--- src/rtl/fetch_unit_pkg.sv ---
// Shared types and widths for the 9-bit CPU fetch stage.
package fetch_unit_pkg;

    localparam int unsigned INSTR_W = 9;
    localparam int unsigned REL_W   = 8;
    localparam int unsigned LUT_W   = 2;

    // Redirect kind resolved by the decoder.
    typedef enum logic [1:0] {
        J_NONE = 2'd0,
        J_REL  = 2'd1,
        J_ABS  = 2'd2,
        J_LUT  = 2'd3
    } jmp_t;

    // Run-control state of the fetch stage.
    typedef enum logic [1:0] {
        IDLE = 2'd0,
        RUN  = 2'd1,
        HALT = 2'd2
    } fsm_t;

endpackage

--- src/rtl/fetch_unit_if.sv ---
// Fetch-stage bus: instruction-memory port plus the decoder-facing signals.
interface fetch_unit_if #(
    parameter int unsigned PC_W = 10
);
    import fetch_unit_pkg::*;

    logic [PC_W-1:0]    imem_addr;
    logic [INSTR_W-1:0] imem_data;
    logic [INSTR_W-1:0] instr;
    logic               instr_valid;
    logic [PC_W-1:0]    pc;
    logic               done;
    jmp_t               jmp_op;
    logic               jmp_take;
    logic [REL_W-1:0]   jmp_rel;
    logic [PC_W-1:0]    jmp_abs;
    logic [LUT_W-1:0]   lut_sel;

    // Fetch unit side.
    modport master (
        output imem_addr, instr, instr_valid, pc,
        input  imem_data, done, jmp_op, jmp_take, jmp_rel, jmp_abs, lut_sel
    );

    // Memory / decoder side.
    modport slave (
        input  imem_addr, instr, instr_valid, pc,
        output imem_data, done, jmp_op, jmp_take, jmp_rel, jmp_abs, lut_sel
    );

endinterface

--- src/rtl/fetch_unit_pc_next.sv ---
// Next-PC selection: stall/halt hold, taken redirects, else sequential.
module fetch_unit_pc_next
    import fetch_unit_pkg::*;
#(
    parameter int unsigned     PC_W = 10,
    parameter logic [PC_W-1:0] LJP0 = '0,
    parameter logic [PC_W-1:0] LJP1 = '0,
    parameter logic [PC_W-1:0] LJP2 = '0,
    parameter logic [PC_W-1:0] LJP3 = '0
) (
    input  logic [PC_W-1:0]  pc,
    input  logic             stall,
    input  logic             done,
    input  jmp_t             jmp_op,
    input  logic             jmp_take,
    input  logic [REL_W-1:0] jmp_rel,
    input  logic [PC_W-1:0]  jmp_abs,
    input  logic [LUT_W-1:0] lut_sel,
    output logic [PC_W-1:0]  next_pc_c
);

    logic [PC_W-1:0] rel_ext;
    logic [PC_W-1:0] lut_tgt;

    // Offset is sign-extended so the add wraps modulo 2^PC_W.
    assign rel_ext = PC_W'($signed(jmp_rel));

    // Long-jump table lookup.
    always_comb begin
        lut_tgt = LJP0;
        case (lut_sel)
            2'd0:    lut_tgt = LJP0;
            2'd1:    lut_tgt = LJP1;
            2'd2:    lut_tgt = LJP2;
            default: lut_tgt = LJP3;
        endcase
    end

    // Priority mux; a held instruction never acts on done or a redirect.
    always_comb begin
        next_pc_c = pc + PC_W'(1);
        if (stall || done) begin
            next_pc_c = pc;
        end else if (jmp_take) begin
            case (jmp_op)
                J_REL:   next_pc_c = pc + rel_ext;
                J_ABS:   next_pc_c = jmp_abs;
                J_LUT:   next_pc_c = lut_tgt;
                default: next_pc_c = pc + PC_W'(1);
            endcase
        end
    end

endmodule

--- src/rtl/fetch_unit.sv ---
// PC register, run/halt control and cycle counter of the fetch stage.
// imem_addr, instr and instr_valid are combinational by construction: the
// memory is read one cycle ahead so redirects cost no bubble.
module fetch_unit
    import fetch_unit_pkg::*;
#(
    parameter int unsigned     PC_W       = 10,
    parameter logic [PC_W-1:0] START_ADDR = '0,
    parameter logic [PC_W-1:0] LJP0       = '0,
    parameter logic [PC_W-1:0] LJP1       = '0,
    parameter logic [PC_W-1:0] LJP2       = '0,
    parameter logic [PC_W-1:0] LJP3       = '0,
    parameter int unsigned     CNT_W      = 16
) (
    input  logic             clk,
    input  logic             reset,
    input  logic             start,
    input  logic             stall,
    output logic             finished,
    output logic [CNT_W-1:0] cycle_cnt,
    fetch_unit_if.master     bus
);

    fsm_t             state_q, state_d;
    logic [PC_W-1:0]  pc_q, pc_d;
    logic [CNT_W-1:0] cnt_q, cnt_d, cnt_inc;
    logic             fin_q, fin_d;
    logic [PC_W-1:0]  imem_addr_c;
    logic             instr_valid_c;
    logic [PC_W-1:0]  next_pc_c;

    fetch_unit_pc_next #(
        .PC_W (PC_W),
        .LJP0 (LJP0),
        .LJP1 (LJP1),
        .LJP2 (LJP2),
        .LJP3 (LJP3)
    ) u_pc_next (
        .pc        (pc_q),
        .stall     (stall),
        .done      (bus.done),
        .jmp_op    (bus.jmp_op),
        .jmp_take  (bus.jmp_take),
        .jmp_rel   (bus.jmp_rel),
        .jmp_abs   (bus.jmp_abs),
        .lut_sel   (bus.lut_sel),
        .next_pc_c (next_pc_c)
    );

    assign cnt_inc = (cnt_q == {CNT_W{1'b1}}) ? cnt_q : cnt_q + CNT_W'(1);

    // State, PC, counter and finished flag registers.
    always_ff @(posedge clk) begin
        if (reset) begin
            state_q <= IDLE;
            pc_q    <= START_ADDR;
            cnt_q   <= '0;
            fin_q   <= 1'b0;
        end else begin
            state_q <= state_d;
            pc_q    <= pc_d;
            cnt_q   <= cnt_d;
            fin_q   <= fin_d;
        end
    end

    // Next-state and fetch-address logic; start always restarts from START_ADDR.
    always_comb begin
        state_d       = state_q;
        pc_d          = pc_q;
        cnt_d         = cnt_q;
        fin_d         = fin_q;
        imem_addr_c   = pc_q;
        instr_valid_c = 1'b0;
        case (state_q)
            IDLE: begin
                imem_addr_c = START_ADDR;
                if (start) begin
                    state_d = RUN;
                    pc_d    = START_ADDR;
                    cnt_d   = '0;
                    fin_d   = 1'b0;
                end
            end
            RUN: begin
                if (start) begin
                    // Squash the current instruction and refetch the entry point.
                    imem_addr_c = START_ADDR;
                    pc_d        = START_ADDR;
                    cnt_d       = '0;
                end else begin
                    instr_valid_c = 1'b1;
                    imem_addr_c   = next_pc_c;
                    pc_d          = next_pc_c;
                    cnt_d         = cnt_inc;
                    if (!stall && bus.done) begin
                        state_d = HALT;
                        fin_d   = 1'b1;
                    end
                end
            end
            HALT: begin
                imem_addr_c = pc_q;
                if (start) begin
                    imem_addr_c = START_ADDR;
                    state_d     = RUN;
                    pc_d        = START_ADDR;
                    cnt_d       = '0;
                    fin_d       = 1'b0;
                end
            end
            default: begin
                state_d = IDLE;
            end
        endcase
    end

    assign bus.imem_addr   = imem_addr_c;
    assign bus.instr       = bus.imem_data;
    assign bus.instr_valid = instr_valid_c;
    assign bus.pc          = pc_q;
    assign finished        = fin_q;
    assign cycle_cnt       = cnt_q;

endmodule

--- src/flat_wrapper.sv ---
// flat-port wrapper written by rule: the top's interface ports become plain ports
module fetch_unit_flat import fetch_unit_pkg::*;
#(
    parameter int unsigned     PC_W       = 10,
    parameter logic [PC_W-1:0] START_ADDR = '0,
    parameter logic [PC_W-1:0] LJP0       = '0,
    parameter logic [PC_W-1:0] LJP1       = '0,
    parameter logic [PC_W-1:0] LJP2       = '0,
    parameter logic [PC_W-1:0] LJP3       = '0,
    parameter int unsigned     CNT_W      = 16
)
  (clk, reset, start, stall, finished, cycle_cnt, bus_imem_addr, bus_instr, bus_instr_valid, bus_pc, bus_imem_data, bus_done, bus_jmp_op, bus_jmp_take, bus_jmp_rel, bus_jmp_abs, bus_lut_sel);
  fetch_unit_if #(.PC_W(PC_W)) bus_i ();
  input  logic clk;
  input  logic reset;
  input  logic start;
  input  logic stall;
  output logic finished;
  output logic [CNT_W-1:0] cycle_cnt;
  output wire logic [$bits(bus_i.imem_addr)-1:0] bus_imem_addr;
  output wire logic [$bits(bus_i.instr)-1:0] bus_instr;
  output wire logic [$bits(bus_i.instr_valid)-1:0] bus_instr_valid;
  output wire logic [$bits(bus_i.pc)-1:0] bus_pc;
  input wire logic [$bits(bus_i.imem_data)-1:0] bus_imem_data;
  input wire logic [$bits(bus_i.done)-1:0] bus_done;
  input wire logic [$bits(bus_i.jmp_op)-1:0] bus_jmp_op;
  input wire logic [$bits(bus_i.jmp_take)-1:0] bus_jmp_take;
  input wire logic [$bits(bus_i.jmp_rel)-1:0] bus_jmp_rel;
  input wire logic [$bits(bus_i.jmp_abs)-1:0] bus_jmp_abs;
  input wire logic [$bits(bus_i.lut_sel)-1:0] bus_lut_sel;
  assign bus_imem_addr = bus_i.imem_addr;
  assign bus_instr = bus_i.instr;
  assign bus_instr_valid = bus_i.instr_valid;
  assign bus_pc = bus_i.pc;
  assign bus_i.imem_data = bus_imem_data;
  assign bus_i.done = bus_done;
  assign bus_i.jmp_op = bus_jmp_op;
  assign bus_i.jmp_take = bus_jmp_take;
  assign bus_i.jmp_rel = bus_jmp_rel;
  assign bus_i.jmp_abs = bus_jmp_abs;
  assign bus_i.lut_sel = bus_lut_sel;
  fetch_unit #(.PC_W(PC_W), .START_ADDR(START_ADDR), .LJP0(LJP0), .LJP1(LJP1), .LJP2(LJP2), .LJP3(LJP3), .CNT_W(CNT_W)) u_core (.clk(clk), .reset(reset), .start(start), .stall(stall), .finished(finished), .cycle_cnt(cycle_cnt), .bus(bus_i));
endmodule
--- config.mk ---
export PLATFORM = asap7
export DESIGN_NAME = fetch_unit_flat
export DESIGN_NICKNAME = d
export VERILOG_FILES = /design/src/rtl/fetch_unit_pkg.sv /design/src/rtl/fetch_unit_if.sv /design/src/rtl/fetch_unit_pc_next.sv /design/src/rtl/fetch_unit.sv /design/src/flat_wrapper.sv
export SDC_FILE = /design/constraint.sdc
export NUM_CORES = 1
export LEC_CHECK = 0
export ABC_AREA = 1
export BUFFER_PORTS_ARGS = -buffer_cell BUFx4_ASAP7_75t_R
export CAP_MARGIN = 0
export CORE_ASPECT_RATIO = 0.8
export CORE_UTILIZATION = 55
export CORNER = WC
export CTS_CLUSTER_SIZE = 30
export DETAILED_ROUTE_END_ITERATION = 12
export GPL_TIMING_DRIVEN = 1
export PLACE_DENSITY = 0.9
export SLEW_MARGIN = 20
export SYNTH_ARGS = -nofsm -noshare
export SYNTH_HDL_FRONTEND = slang
export SYNTH_SLANG_ARGS = --single-unit
--- constraint.sdc ---
# times in ps, capacitances in fF
create_clock -name clk -period 700 [get_ports clk]
set_input_delay 140 -clock clk [delete_from_list [all_inputs] [get_ports clk]]
set_output_delay 140 -clock clk [all_outputs]
set_load 2 [all_outputs]
==> impl_metrics.py, run 1 <==
metrics = {
    "setup_path": {
        "cp_max_fo": 3,
        "crit_top_cell": "NOR2x1",
        "crit_chain": "INVx3 -> NAND2x2 -> INVx2 -> FAx1 -> NOR2x1 -> OAI21x1 -> NOR2x1 -> NOR2x1 -> AOI21x1 -> AOI21x1 -> NOR2x1 -> OAI21x1 -> OAI21x1 -> BUFx6f",
        "rr_startpoint": "u_core.bus.pc[0]",
        "worst_setup_path_start_kind": "register",
        "rrSetupSlack_ps": 175,
        "cp.arrival_ps": 550,
        "end_kind": "output pin",
        "cp.required_ps": 560,
        "slowest_stage": "DFFHQNx1",
        "slowest_delay_ps": 97,
        "critPathKind": "register to output pin",
        "setup.worst_path.start": "u_core.bus.pc[0]",
    },
    "yosys": {
        "ys_seq_elements": 29,
        "synthDistinctLibCells": 37,
        "ys_dominant_reg_cell": "DFFHQNx1",
        "synth_area_um2": 41.8,
        "async_flop_share_pct": 0,
        "synth.avg_cell_area_um2": 0.110,
        "synthCells": 380,
        "synth_nets": 418,
        "ys_seq_area_share_pct": 20.2,
        "ys_warn_count": 1,
    },
    "clocking": {
        "htreeDepth": 2,
        "clockRootBuffer": "BUFx2",
        "clk_latency_ps": 73,
        "clk_path_buf_depth": 2,
        "cts_inserted_buffers": 5,
        "cts_tree": "done",
        "cts.sinks": 29,
        "cts.clk_slew.worst_paths_ps": 41,
    },
    "floorplan": {
        "die-area_um2": 115,
        "die_w_um": 11.7,
        "fp.dieH_um": 9.80,
        "coreArea_um2": 73.5,
        "rows": 28,
        "pin_count": 84,
        "start_util_pct": 56.9,
    },
    "timing": {
        "hold-worst-slack_ps": 79.1,
        "period_needed_ps": 690,
        "fin_skew_ps": 5.36,
        "maxSlewViolCount": 0,
        "rsz0062_at_grt": "true",
        "worst_slack_ps": 9.89,
        "worst_slew_pin_slew_ps": 140,
        "setup_viol": 0,
        "fin_tns_setup_ps": 0,
        "finalCritPeriodShare_pct": 98.6,
        "fmax_mhz": 1450,
        "relSlewSlack_pct": 56.2,
        "final_hold_viol_count": 0,
    },
    "cells_and_area": {
        "area_growth_pct": 25.0,
        "layout-drive-gt1-share_pct": 43.9,
        "final_util_pct": 71.2,
        "antenna_cells": 0,
        "final_nets": 507,
        "instances_no_fill": 525,
    },
    "drt": {
        "vias_per_cell": 6.72,
        "wl_per_cell_um": 1.64,
        "initialDrtViolationCount": 47,
        "firstDrtPassIters": 3,
        "drt-total-wl_um": 863,
        "drc_errors": 0,
        "ant_nets": 0,
        "vias": 3528,
    },
    "place": {
        "port_buffers": 63,
        "dp_slack_ps": 6.82,
        "place.gp.congestion": 0.584,
        "dp_hpwl_um": 699,
        "dp_cells": 489,
    },
    "grt": {
        "overflow": 0,
        "grt_usage_pct": 8.98,
        "grt_first_pass_wirelength_um": 1370,
        "grt_start_max_net_pins": 14,
        "grt_pass1_vias": 3135,
    },
    "pwr": {
        "ir_drop_v": 0.000982,
        "p_leak_nw": 790,
        "power.density_nw_per_um2": 1660,
    },
    "job": {
        "drv_cap": 0,
    },
    "outcome": {
        "status": "complete, no violations",
    },
    "min_path": {
        "hp-start": "u_core.cycle_cnt[15]",
        "hold_class": "register to register",
    },
}
-- layout make-up --
class	count	area, um^2
repair buffers	100	9.43
well taps	56	1.63
inverters	70	3.65
clock buffers	7	0.554
fillers	367	21.2
multi-input cells	263	28.5
flip-flops and latches	29	8.49
-- what timing repair did --
action                     CTS  global route
setup endpoints to repair    4             7
setup buffers                7            22
pin swaps                    7            20
resized for setup            5            13
hold buffers                 0             0
cloned                       0             0
-- Yosys cell counts (7+ instances only) --
cell type,n,area share (%)
OA21x2,28,6.8
INVx1,50,5.2
AO21x1,21,4.4
NAND2x1,39,8.2
AND2x2,10,2.1
INVx3,8,1.4
DFFHQNx1,29,20
AOI21x1,29,8.1
AND3x1,20,4.2
OAI21x1,27,7.5
NOR2x1,31,6.5
INVx2,9,1.3
NAND2x2,8,2.8
XNOR2x2,7,2.7
BUFx2,14,2.4
-- state kept, by name, indices dropped and copies added (netlist names) --
| register | flops |
|---|---|
| u_core.state_q | 2 |
| u_core.finished | 1 |
| u_core.bus.pc | 10 |
| u_core.cycle_cnt | 16 |
-- layout by cell type (no fill, tap or decap), types with 3 or more instances in the layout --
master    count
BUFx4        58
INVx1        49
NAND2x1      37
BUFx2        35
NOR2x1       31
AOI21x1      29
OA21x2       28
OAI21x1      27
DFFHQNx1     27
AO21x1       20
AND3x1       18
NAND2x2      10
AND2x2       10
INVx3         9
INVx2         9
XNOR2x2       7
BUFx3         7
OR3x1         6
NOR2x2        5
XOR2x2        5
NOR3x1        5
NAND3x1       4
BUFx4f        4
AO21x2        3
BUFx6f        3
-- per-layer routing --
metal,wire length [um],GRT usage [%],share of wire [%],vias up
M1,-,-,-,1390
M2,326,21.0,38,1888
M3,418,17.5,48,196
M4,80,2.32,9.3,54
M5,37,2.80,4.3,0
M6,0,0,0,0
M7,0,0,0,-
-- cell families (layout without fill, tap and decap cells) --
family	after synthesis	after routing	synth area share [%]
adders and majority gates	2	2	0.802
xor gates and xnor gates	13	13	5.02
DFF	29	29	20.2
AOI/OAI and AO/OA	115	115	30.0
buffers and inverters	88	177	11.9
and+or+nand+nor	133	133	32.0
-- power breakdown --
group	total (W)	leakage (nW)	switching, W	internal, W
clock	0.0000212	7.54	0.0000124	0.00000878
sequential	0.0000398	74.3	0.000000688	0.0000391
combinational	0.0000258	708	0.0000139	0.0000112
total	0.0000869	790	0.0000270	0.0000591
-- worst paths after layout --
path / cells past startpoint / endpoint
worst max-delay path: 14 / bus_imem_addr[6]
worst min-delay path: 1 / u_core.cycle_cnt[15]
worst max register to register: 15 / u_core.bus.pc[6]
worst min register to register: 1 / u_core.cycle_cnt[15]
-- stage by stage --
stage / cell area [um^2] / total power, W
floorplan: 41.8 / 0.0000601
global placement: 49.1 / 0.0000657
detailed placement: 49.1 / 0.0000660
CTS: 50.3 / 0.0000860
global route: 52.3 / 0.0000894
finish: 52.3 / 0.0000869
-- worst max-delay path, delay by kind of cell, from the launching register on --
kind / cells / cell delay, ps
simple gates: 5 / 129
compound gates: 5 / 134
fa+ha+maj: 1 / 44
buf+inv: 3 / 70
flops: 1 / 97
(Power assumes the default switching activity.)
==> run 2: changes to the inputs <==
--- a/config.mk
+++ b/config.mk
@@ -5,11 +5,13 @@
 export SDC_FILE = /design/constraint.sdc
 export NUM_CORES = 1
 export LEC_CHECK = 0
-export ABC_AREA = 1
+export ABC_AREA = 0
 export BUFFER_PORTS_ARGS = -buffer_cell BUFx4_ASAP7_75t_R
 export CAP_MARGIN = 0
+export CELL_PAD_IN_SITES_DETAIL_PLACEMENT = 1
+export CELL_PAD_IN_SITES_GLOBAL_PLACEMENT = 1
 export CORE_ASPECT_RATIO = 0.8
-export CORE_UTILIZATION = 55
+export CORE_UTILIZATION = 40
 export CORNER = WC
 export CTS_CLUSTER_SIZE = 30
 export DETAILED_ROUTE_END_ITERATION = 12
==> impl_metrics.py, run 2 <==
metrics = {
    "outcome": {
        "status": "finished with violations",
        "violations": "setup timing",
    },
    "floorplan": {
        "start_util_pct": 40.8,
        "fp.dieH_um": 10.5,
        "coreArea_um2": 88.1,
        "pin_count": 84,
        "die_w_um": 12.6,
        "die-area_um2": 132,
        "rows": 31,
    },
    "pwr": {
        "power.density_nw_per_um2": 1790,
        "p_leak_nw": 720,
        "ir_drop_v": 0.000673,
    },
    "clocking": {
        "clockRootBuffer": "BUFx2",
        "cts_tree": "done",
        "cts_hold_buffers": 0,
        "htreeDepth": 2,
        "clk_latency_ps": 75,
        "cts.clk_slew.worst_paths_ps": 47,
        "cts.sinks": 29,
        "cts_inserted_buffers": 5,
        "clk_path_buf_depth": 2,
    },
    "timing": {
        "hold-worst-slack_ps": 98.4,
        "worst_slack_ps": -62.3,
        "fmax_mhz": 1310,
        "final_hold_viol_count": 0,
        "period_needed_ps": 762,
        "fin_skew_ps": 9.14,
        "relSlewSlack_pct": 51.6,
        "maxSlewViolCount": 0,
        "setup_viol": 8,
        "worst_slew_pin_slew_ps": 155,
        "rsz0062_at_grt": "true",
        "finalCritPeriodShare_pct": 109,
    },
    "drt": {
        "wl_m3_um": 408,
        "firstDrtPassIters": 4,
        "wl_m4_um": 48,
        "drc_errors": 0,
        "vias_per_cell": 6.86,
        "ant_nets": 0,
        "wl_m2_um": 360,
        "initialDrtViolationCount": 77,
        "drt-total-wl_um": 852,
        "vias": 3115,
        "wl_per_cell_um": 1.88,
    },
    "setup_path": {
        "cp.required_ps": 560,
        "setup.worst_path.start": "u_core.bus.pc[0]",
        "cp.arrival_ps": 622,
        "rr_startpoint": "u_core.cycle_cnt[3]",
        "slowest_stage": "DFFHQNx1",
        "worst-path-buf-inv": 2,
        "worst_setup_path_start_kind": "register",
        "cp_max_fo": 3,
        "slowest_delay_ps": 104,
        "end_kind": "output pin",
        "crit_chain": "INVx4 -> AND2x4 -> FAx1 -> MAJx2 -> MAJx2 -> AO21x1 -> AOI211x1 -> XNOR2x2 -> AO21x1 -> AND3x1 -> OR3x1 -> BUFx6f",
        "path_delay_family": "adder cells",
        "critPathKind": "register to output pin",
    },
    "cells_and_area": {
        "largest_reg_flops": 16,
        "area_growth_pct": 26.2,
        "final_nets": 429,
        "instances_no_fill": 454,
        "antenna_cells": 0,
        "layout-drive-gt1-share_pct": 45.7,
        "final_common_cell": "BUFx4",
        "final_cell_mix": "BUFx4 (57), INVx1 (44), DFFHQNx1 (29), BUFx2 (28), AO21x1 (20)",
    },
    "yosys": {
        "ys_warn_count": 1,
        "async_flop_share_pct": 0,
        "synth_top_area_share_pct": 23.5,
        "synthCells": 321,
        "yosys-top-cells-area": "DFFHQNx1 (24%), XNOR2x2 (6.2%), BUFx2 (5.5%)",
        "synthDistinctLibCells": 36,
        "synth.avg_cell_area_um2": 0.112,
        "ys_seq_area_share_pct": 23.5,
        "synth_nets": 359,
        "yosysMostFrequentCell": "INVx1",
        "yosys.area.top_type": "DFFHQNx1",
        "ys_seq_elements": 29,
        "ys_dominant_reg_cell": "DFFHQNx1",
        "synth_area_um2": 35.9,
        "synth_commonest_cells": "INVx1 (44), DFFHQNx1 (29), BUFx2 (27)",
    },
    "place": {
        "dp_hpwl_um": 688,
        "port_buffers": 63,
        "place.gp.congestion": 0.527,
        "dp_cells": 440,
    },
    "grt": {
        "grt_first_pass_wirelength_um": 1430,
        "overflow": 0,
        "grt_start_max_net_pins": 15,
        "grt_usage_pct": 8.04,
        "grt_pass1_vias": 3061,
    },
    "min_path": {
        "hp-start": "reset",
        "hold_class": "input port to register",
    },
    "job": {
        "drv_cap": 0,
    },
}
run 2: per-layer routing:
metal / vias up / share of wire (%) / track usage [%]
M1: 1226 / - / -
M2: 1681 / 42 / 18.4
M3: 150 / 48 / 16.4
M4: 56 / 5.6 / 1.87
M5: 2 / 4.0 / 2.20
M6: 0 / 0 / 0.0476
M7: - / 0 / 0
run 2: timing repair:
item                                    CTS  global route
endpoints found under the setup margin    8             8
pin swaps                                 9             9
resized for setup                        17            10
setup buffers                             3             5
run 2: cell families (layout without fill, tap and decap cells):
family	after synthesis	after routing	synth area share, %
buffers and inverters	77	148	12.1
XOR/XNOR	17	17	7.63
flip-flops	29	29	23.5
adder cells (fa/ha/maj)	3	3	1.30
AO/OA/AOI/OAI	97	97	30.5
AND/OR/NAND/NOR	98	98	24.9
run 2: power breakdown:
part / total (W) / switching (W) / internal (W)
Clock: 0.0000228 / 0.0000136 / 0.00000925
Combinational: 0.0000191 / 0.00000916 / 0.00000928
Sequential: 0.0000393 / 0.000000465 / 0.0000388
Total: 0.0000812 / 0.0000232 / 0.0000573
run 2: worst paths after layout:
path	end	slack [ps]	cells past startpoint
hold / removal	u_core.bus.pc[4]	98	2
setup / recovery	bus_imem_addr[8]	-62	12
hold reg to reg	u_core.cycle_cnt[12]	108	2
setup reg to reg	u_core.cycle_cnt[14]	87	9
run 2: final cells by class:
cell class,instances,area (um^2)
Fill cell,654,42.8
Sequential cell,29,8.46
Tap cell,62,1.81
Multi-Input combinational cell,215,23.3
Clock buffer,7,0.554
Clock inverter,1,0.0729
Inverter,48,2.19
Timing Repair Buffer,92,8.97
run 2: stage by stage:
stage	setup TNS (ps)	cell area [um^2]	power (W)	setup WS (ps)	util (%)
floorplan	0	35.9	0.0000547	28.7	-
global placement	-164	43.7	0.0000595	-57.9	49.6
detailed placement	-184	43.7	0.0000597	-61.1	49.6
CTS	-471	44.9	0.0000813	-81.8	51.0
global route	-505	45.3	0.0000834	-80.0	51.4
finish	-361	45.3	0.0000812	-62.3	51.4
==> run 3: changes to the inputs <==
--- a/config.mk
+++ b/config.mk
@@ -11,7 +11,7 @@
 export CELL_PAD_IN_SITES_DETAIL_PLACEMENT = 1
 export CELL_PAD_IN_SITES_GLOBAL_PLACEMENT = 1
 export CORE_ASPECT_RATIO = 0.8
-export CORE_UTILIZATION = 40
+export CORE_UTILIZATION = 41
 export CORNER = WC
 export CTS_CLUSTER_SIZE = 30
 export DETAILED_ROUTE_END_ITERATION = 12
@@ -20,4 +20,6 @@
 export SLEW_MARGIN = 20
 export SYNTH_ARGS = -nofsm -noshare
 export SYNTH_HDL_FRONTEND = slang
+export SYNTH_HIERARCHICAL = 1
+export SYNTH_MINIMUM_KEEP_SIZE = 0
 export SYNTH_SLANG_ARGS = --single-unit
==> impl_metrics.py, run 3 <==
metrics = {
    "outcome": {
        "status": "finished with violations",
        "violations": "setup timing",
    },
    "drt": {
        "wl_per_cell_um": 1.86,
        "firstDrtPassIters": 3,
        "ant_nets": 0,
        "vias_per_cell": 7.05,
        "drt-total-wl_um": 923,
        "vias": 3489,
        "initialDrtViolationCount": 51,
        "drc_errors": 0,
    },
    "grt": {
        "grt_usage_pct": 8.09,
        "grt_start_max_net_pins": 23,
        "overflow": 0,
        "grt_first_pass_wirelength_um": 1490,
        "grt_pass1_vias": 3353,
    },
    "pwr": {
        "p_leak_nw": 781,
        "ir_drop_v": 0.000828,
        "power.density_nw_per_um2": 1780,
        "p_total_w": 0.0000880,
    },
    "yosys": {
        "yosys-top-cells-area": "DFFHQNx1 (22%), AO21x1 (7.8%), AO22x1 (6.7%)",
        "yosysMostFrequentCell": "INVx1",
        "ys_seq_elements": 29,
        "synth_commonest_cells": "INVx1 (47), AO21x1 (35), DFFHQNx1 (29)",
        "synth_top_area_share_pct": 21.7,
        "synth_nets": 383,
        "synthCells": 345,
        "synth.avg_cell_area_um2": 0.113,
        "async_flop_share_pct": 0,
        "ys_warn_count": 34,
        "synthDistinctLibCells": 40,
        "yosys.area.top_type": "DFFHQNx1",
        "ys_seq_area_share_pct": 21.7,
        "synth_area_um2": 39.0,
        "ys_dominant_reg_cell": "DFFHQNx1",
    },
    "place": {
        "dpl_cell_area_um2": 47.0,
        "dp_cells": 471,
        "port_buffers": 63,
        "dp_hpwl_um": 722,
        "place.gp.congestion": 0.537,
    },
    "floorplan": {
        "rows": 32,
        "pin_count": 84,
        "coreArea_um2": 93.8,
        "die-area_um2": 138,
        "fp.dieH_um": 10.7,
        "die_w_um": 12.9,
        "start_util_pct": 41.6,
    },
    "timing": {
        "period_needed_ps": 735,
        "worst_slack_ps": -35.3,
        "maxSlewViolCount": 0,
        "fmax_mhz": 1360,
        "relSlewSlack_pct": 35.1,
        "fin_tns_setup_ps": -171,
        "finalCritPeriodShare_pct": 105,
        "final_hold_viol_count": 0,
        "fin_skew_ps": 4.33,
        "rsz0062_at_grt": "true",
        "setup_viol": 6,
        "worst_slew_pin_slew_ps": 208,
    },
    "clocking": {
        "cts_tree": "done",
        "clk_latency_ps": 77,
        "cts_inserted_buffers": 5,
        "htreeDepth": 2,
        "cts.sinks": 29,
        "clk_path_buf_depth": 2,
        "cts.clk_slew.worst_paths_ps": 30,
        "clockRootBuffer": "BUFx4",
    },
    "cells_and_area": {
        "final_common_cell": "BUFx4",
        "largest_reg_flops": 16,
        "final_area_um2": 49.5,
        "instances_no_fill": 495,
        "final_util_pct": 52.8,
        "final_cell_mix": "BUFx4 (63), INVx1 (43), BUFx2 (41), AO21x1 (34), DFFHQNx1 (29)",
        "layout-drive-gt1-share_pct": 47.1,
        "antenna_cells": 0,
        "fillers": 712,
        "area_growth_pct": 26.8,
        "final_nets": 468,
    },
    "min_path": {
        "hold_class": "register to register",
    },
    "job": {
        "drv_cap": 0,
    },
    "setup_path": {
        "cp.arrival_ps": 595,
        "critPathKind": "register to output pin",
        "cp.required_ps": 560,
        "worst_setup_path_start_kind": "register",
        "cp_max_fo": 5,
        "end_kind": "output pin",
    },
}
## run 3: cell count changes after synthesis, sizes merged, moves of 4 or more
cell   delta
AO21     +15
NAND2    -11
AO22     +10
AND2      +9
OA21      -9
AND3      -7
XNOR2     -7
AND4      +6
OR4       +6
AOI21     +5
OAI21     -5
BUF       +4
XOR2      +4
## run 3: per-layer routing
metal  routed length [um]  track usage, %  part of all wire (%)
M3                    441            16.4                    48
M2                    371            18.6                    40
M7                      0               0                     0
M6                      0          0.0923                     0
M5                     34            2.09                   3.7
M4                     75            2.15                   8.1
## run 3: what timing repair did
item                                    CTS  global route
pin swaps                                16            11
hold buffers                              0             0
setup buffers                             8             7
gates cloned                              0             1
gates resized for setup                  20             3
endpoints found under the setup margin    8             8
## run 3: power by group
group | total [W] | leakage (nW) | switching [W] | internal [W]
Combinational | 0.0000217 | 696 | 0.0000108 | 0.0000102
Sequential | 0.0000394 | 73.1 | 0.000000370 | 0.0000390
Clock | 0.0000268 | 12.1 | 0.0000132 | 0.0000136
Total | 0.0000880 | 781 | 0.0000244 | 0.0000628
## run 3: per-stage QoR
stage                     hold slack (ps)  worst slack, ps
after floorplan                      81.5            0.907
after global placement               85.7            -28.0
after detailed placement             86.7            -31.6
after CTS                            86.9            -46.4
after global routing                 90.0            -54.9
final                                85.6            -35.3
## run 3: cell type report
class / instances / area [um^2] / share of cell area (%)
clock buffers: 7 / 0.700 / 1.41
clock inverters: 1 / 0.0729 / 0.147
inverters: 47 / 2.13 / 4.30
multi-input cells: 236 / 25.8 / 52.2
flip-flops and latches: 29 / 8.46 / 17.1
well taps: 64 / 1.87 / 3.77
repair buffers: 110 / 10.4 / 21.0
repair inverters: 1 / 0.0437 / 0.0884
## run 3: final timing paths
kind | startpoint | end | slack, ps | depth (start not counted)
worst min register to register | u_core/cycle_cnt[15] | u_core/cycle_cnt[15] | 86 | 1
worst min-delay path | u_core/cycle_cnt[15] | u_core/cycle_cnt[15] | 86 | 1
worst max-delay path | u_core/bus.pc[2] | bus_imem_addr[9] | -35 | 9
worst max register to register | u_core/bus.pc[0] | u_core/bus.pc[6] | 140 | 14
## run 3: critical path, stage by stage (launching register included)
cell	delay (ps)
DFFHQNx1	93
INVx2	26
AO222x2	69
AO32x2	62
AND3x2	32
OA211x2	47
OR5x1	58
OA211x2	58
AO22x2	44
BUFx6f	28
## run 3: logic make-up after synthesis
kind of cell               count (synthesis)  share of synthesized area [%]
DFF                                       29                           21.7
buffers and inverters                     80                           12.6
and+or+nand+nor                          103                           24.8
adders and majority gates                  5                           1.87
xor gates and xnor gates                  14                           5.75
AOI/OAI and AO/OA                        114                           33.3
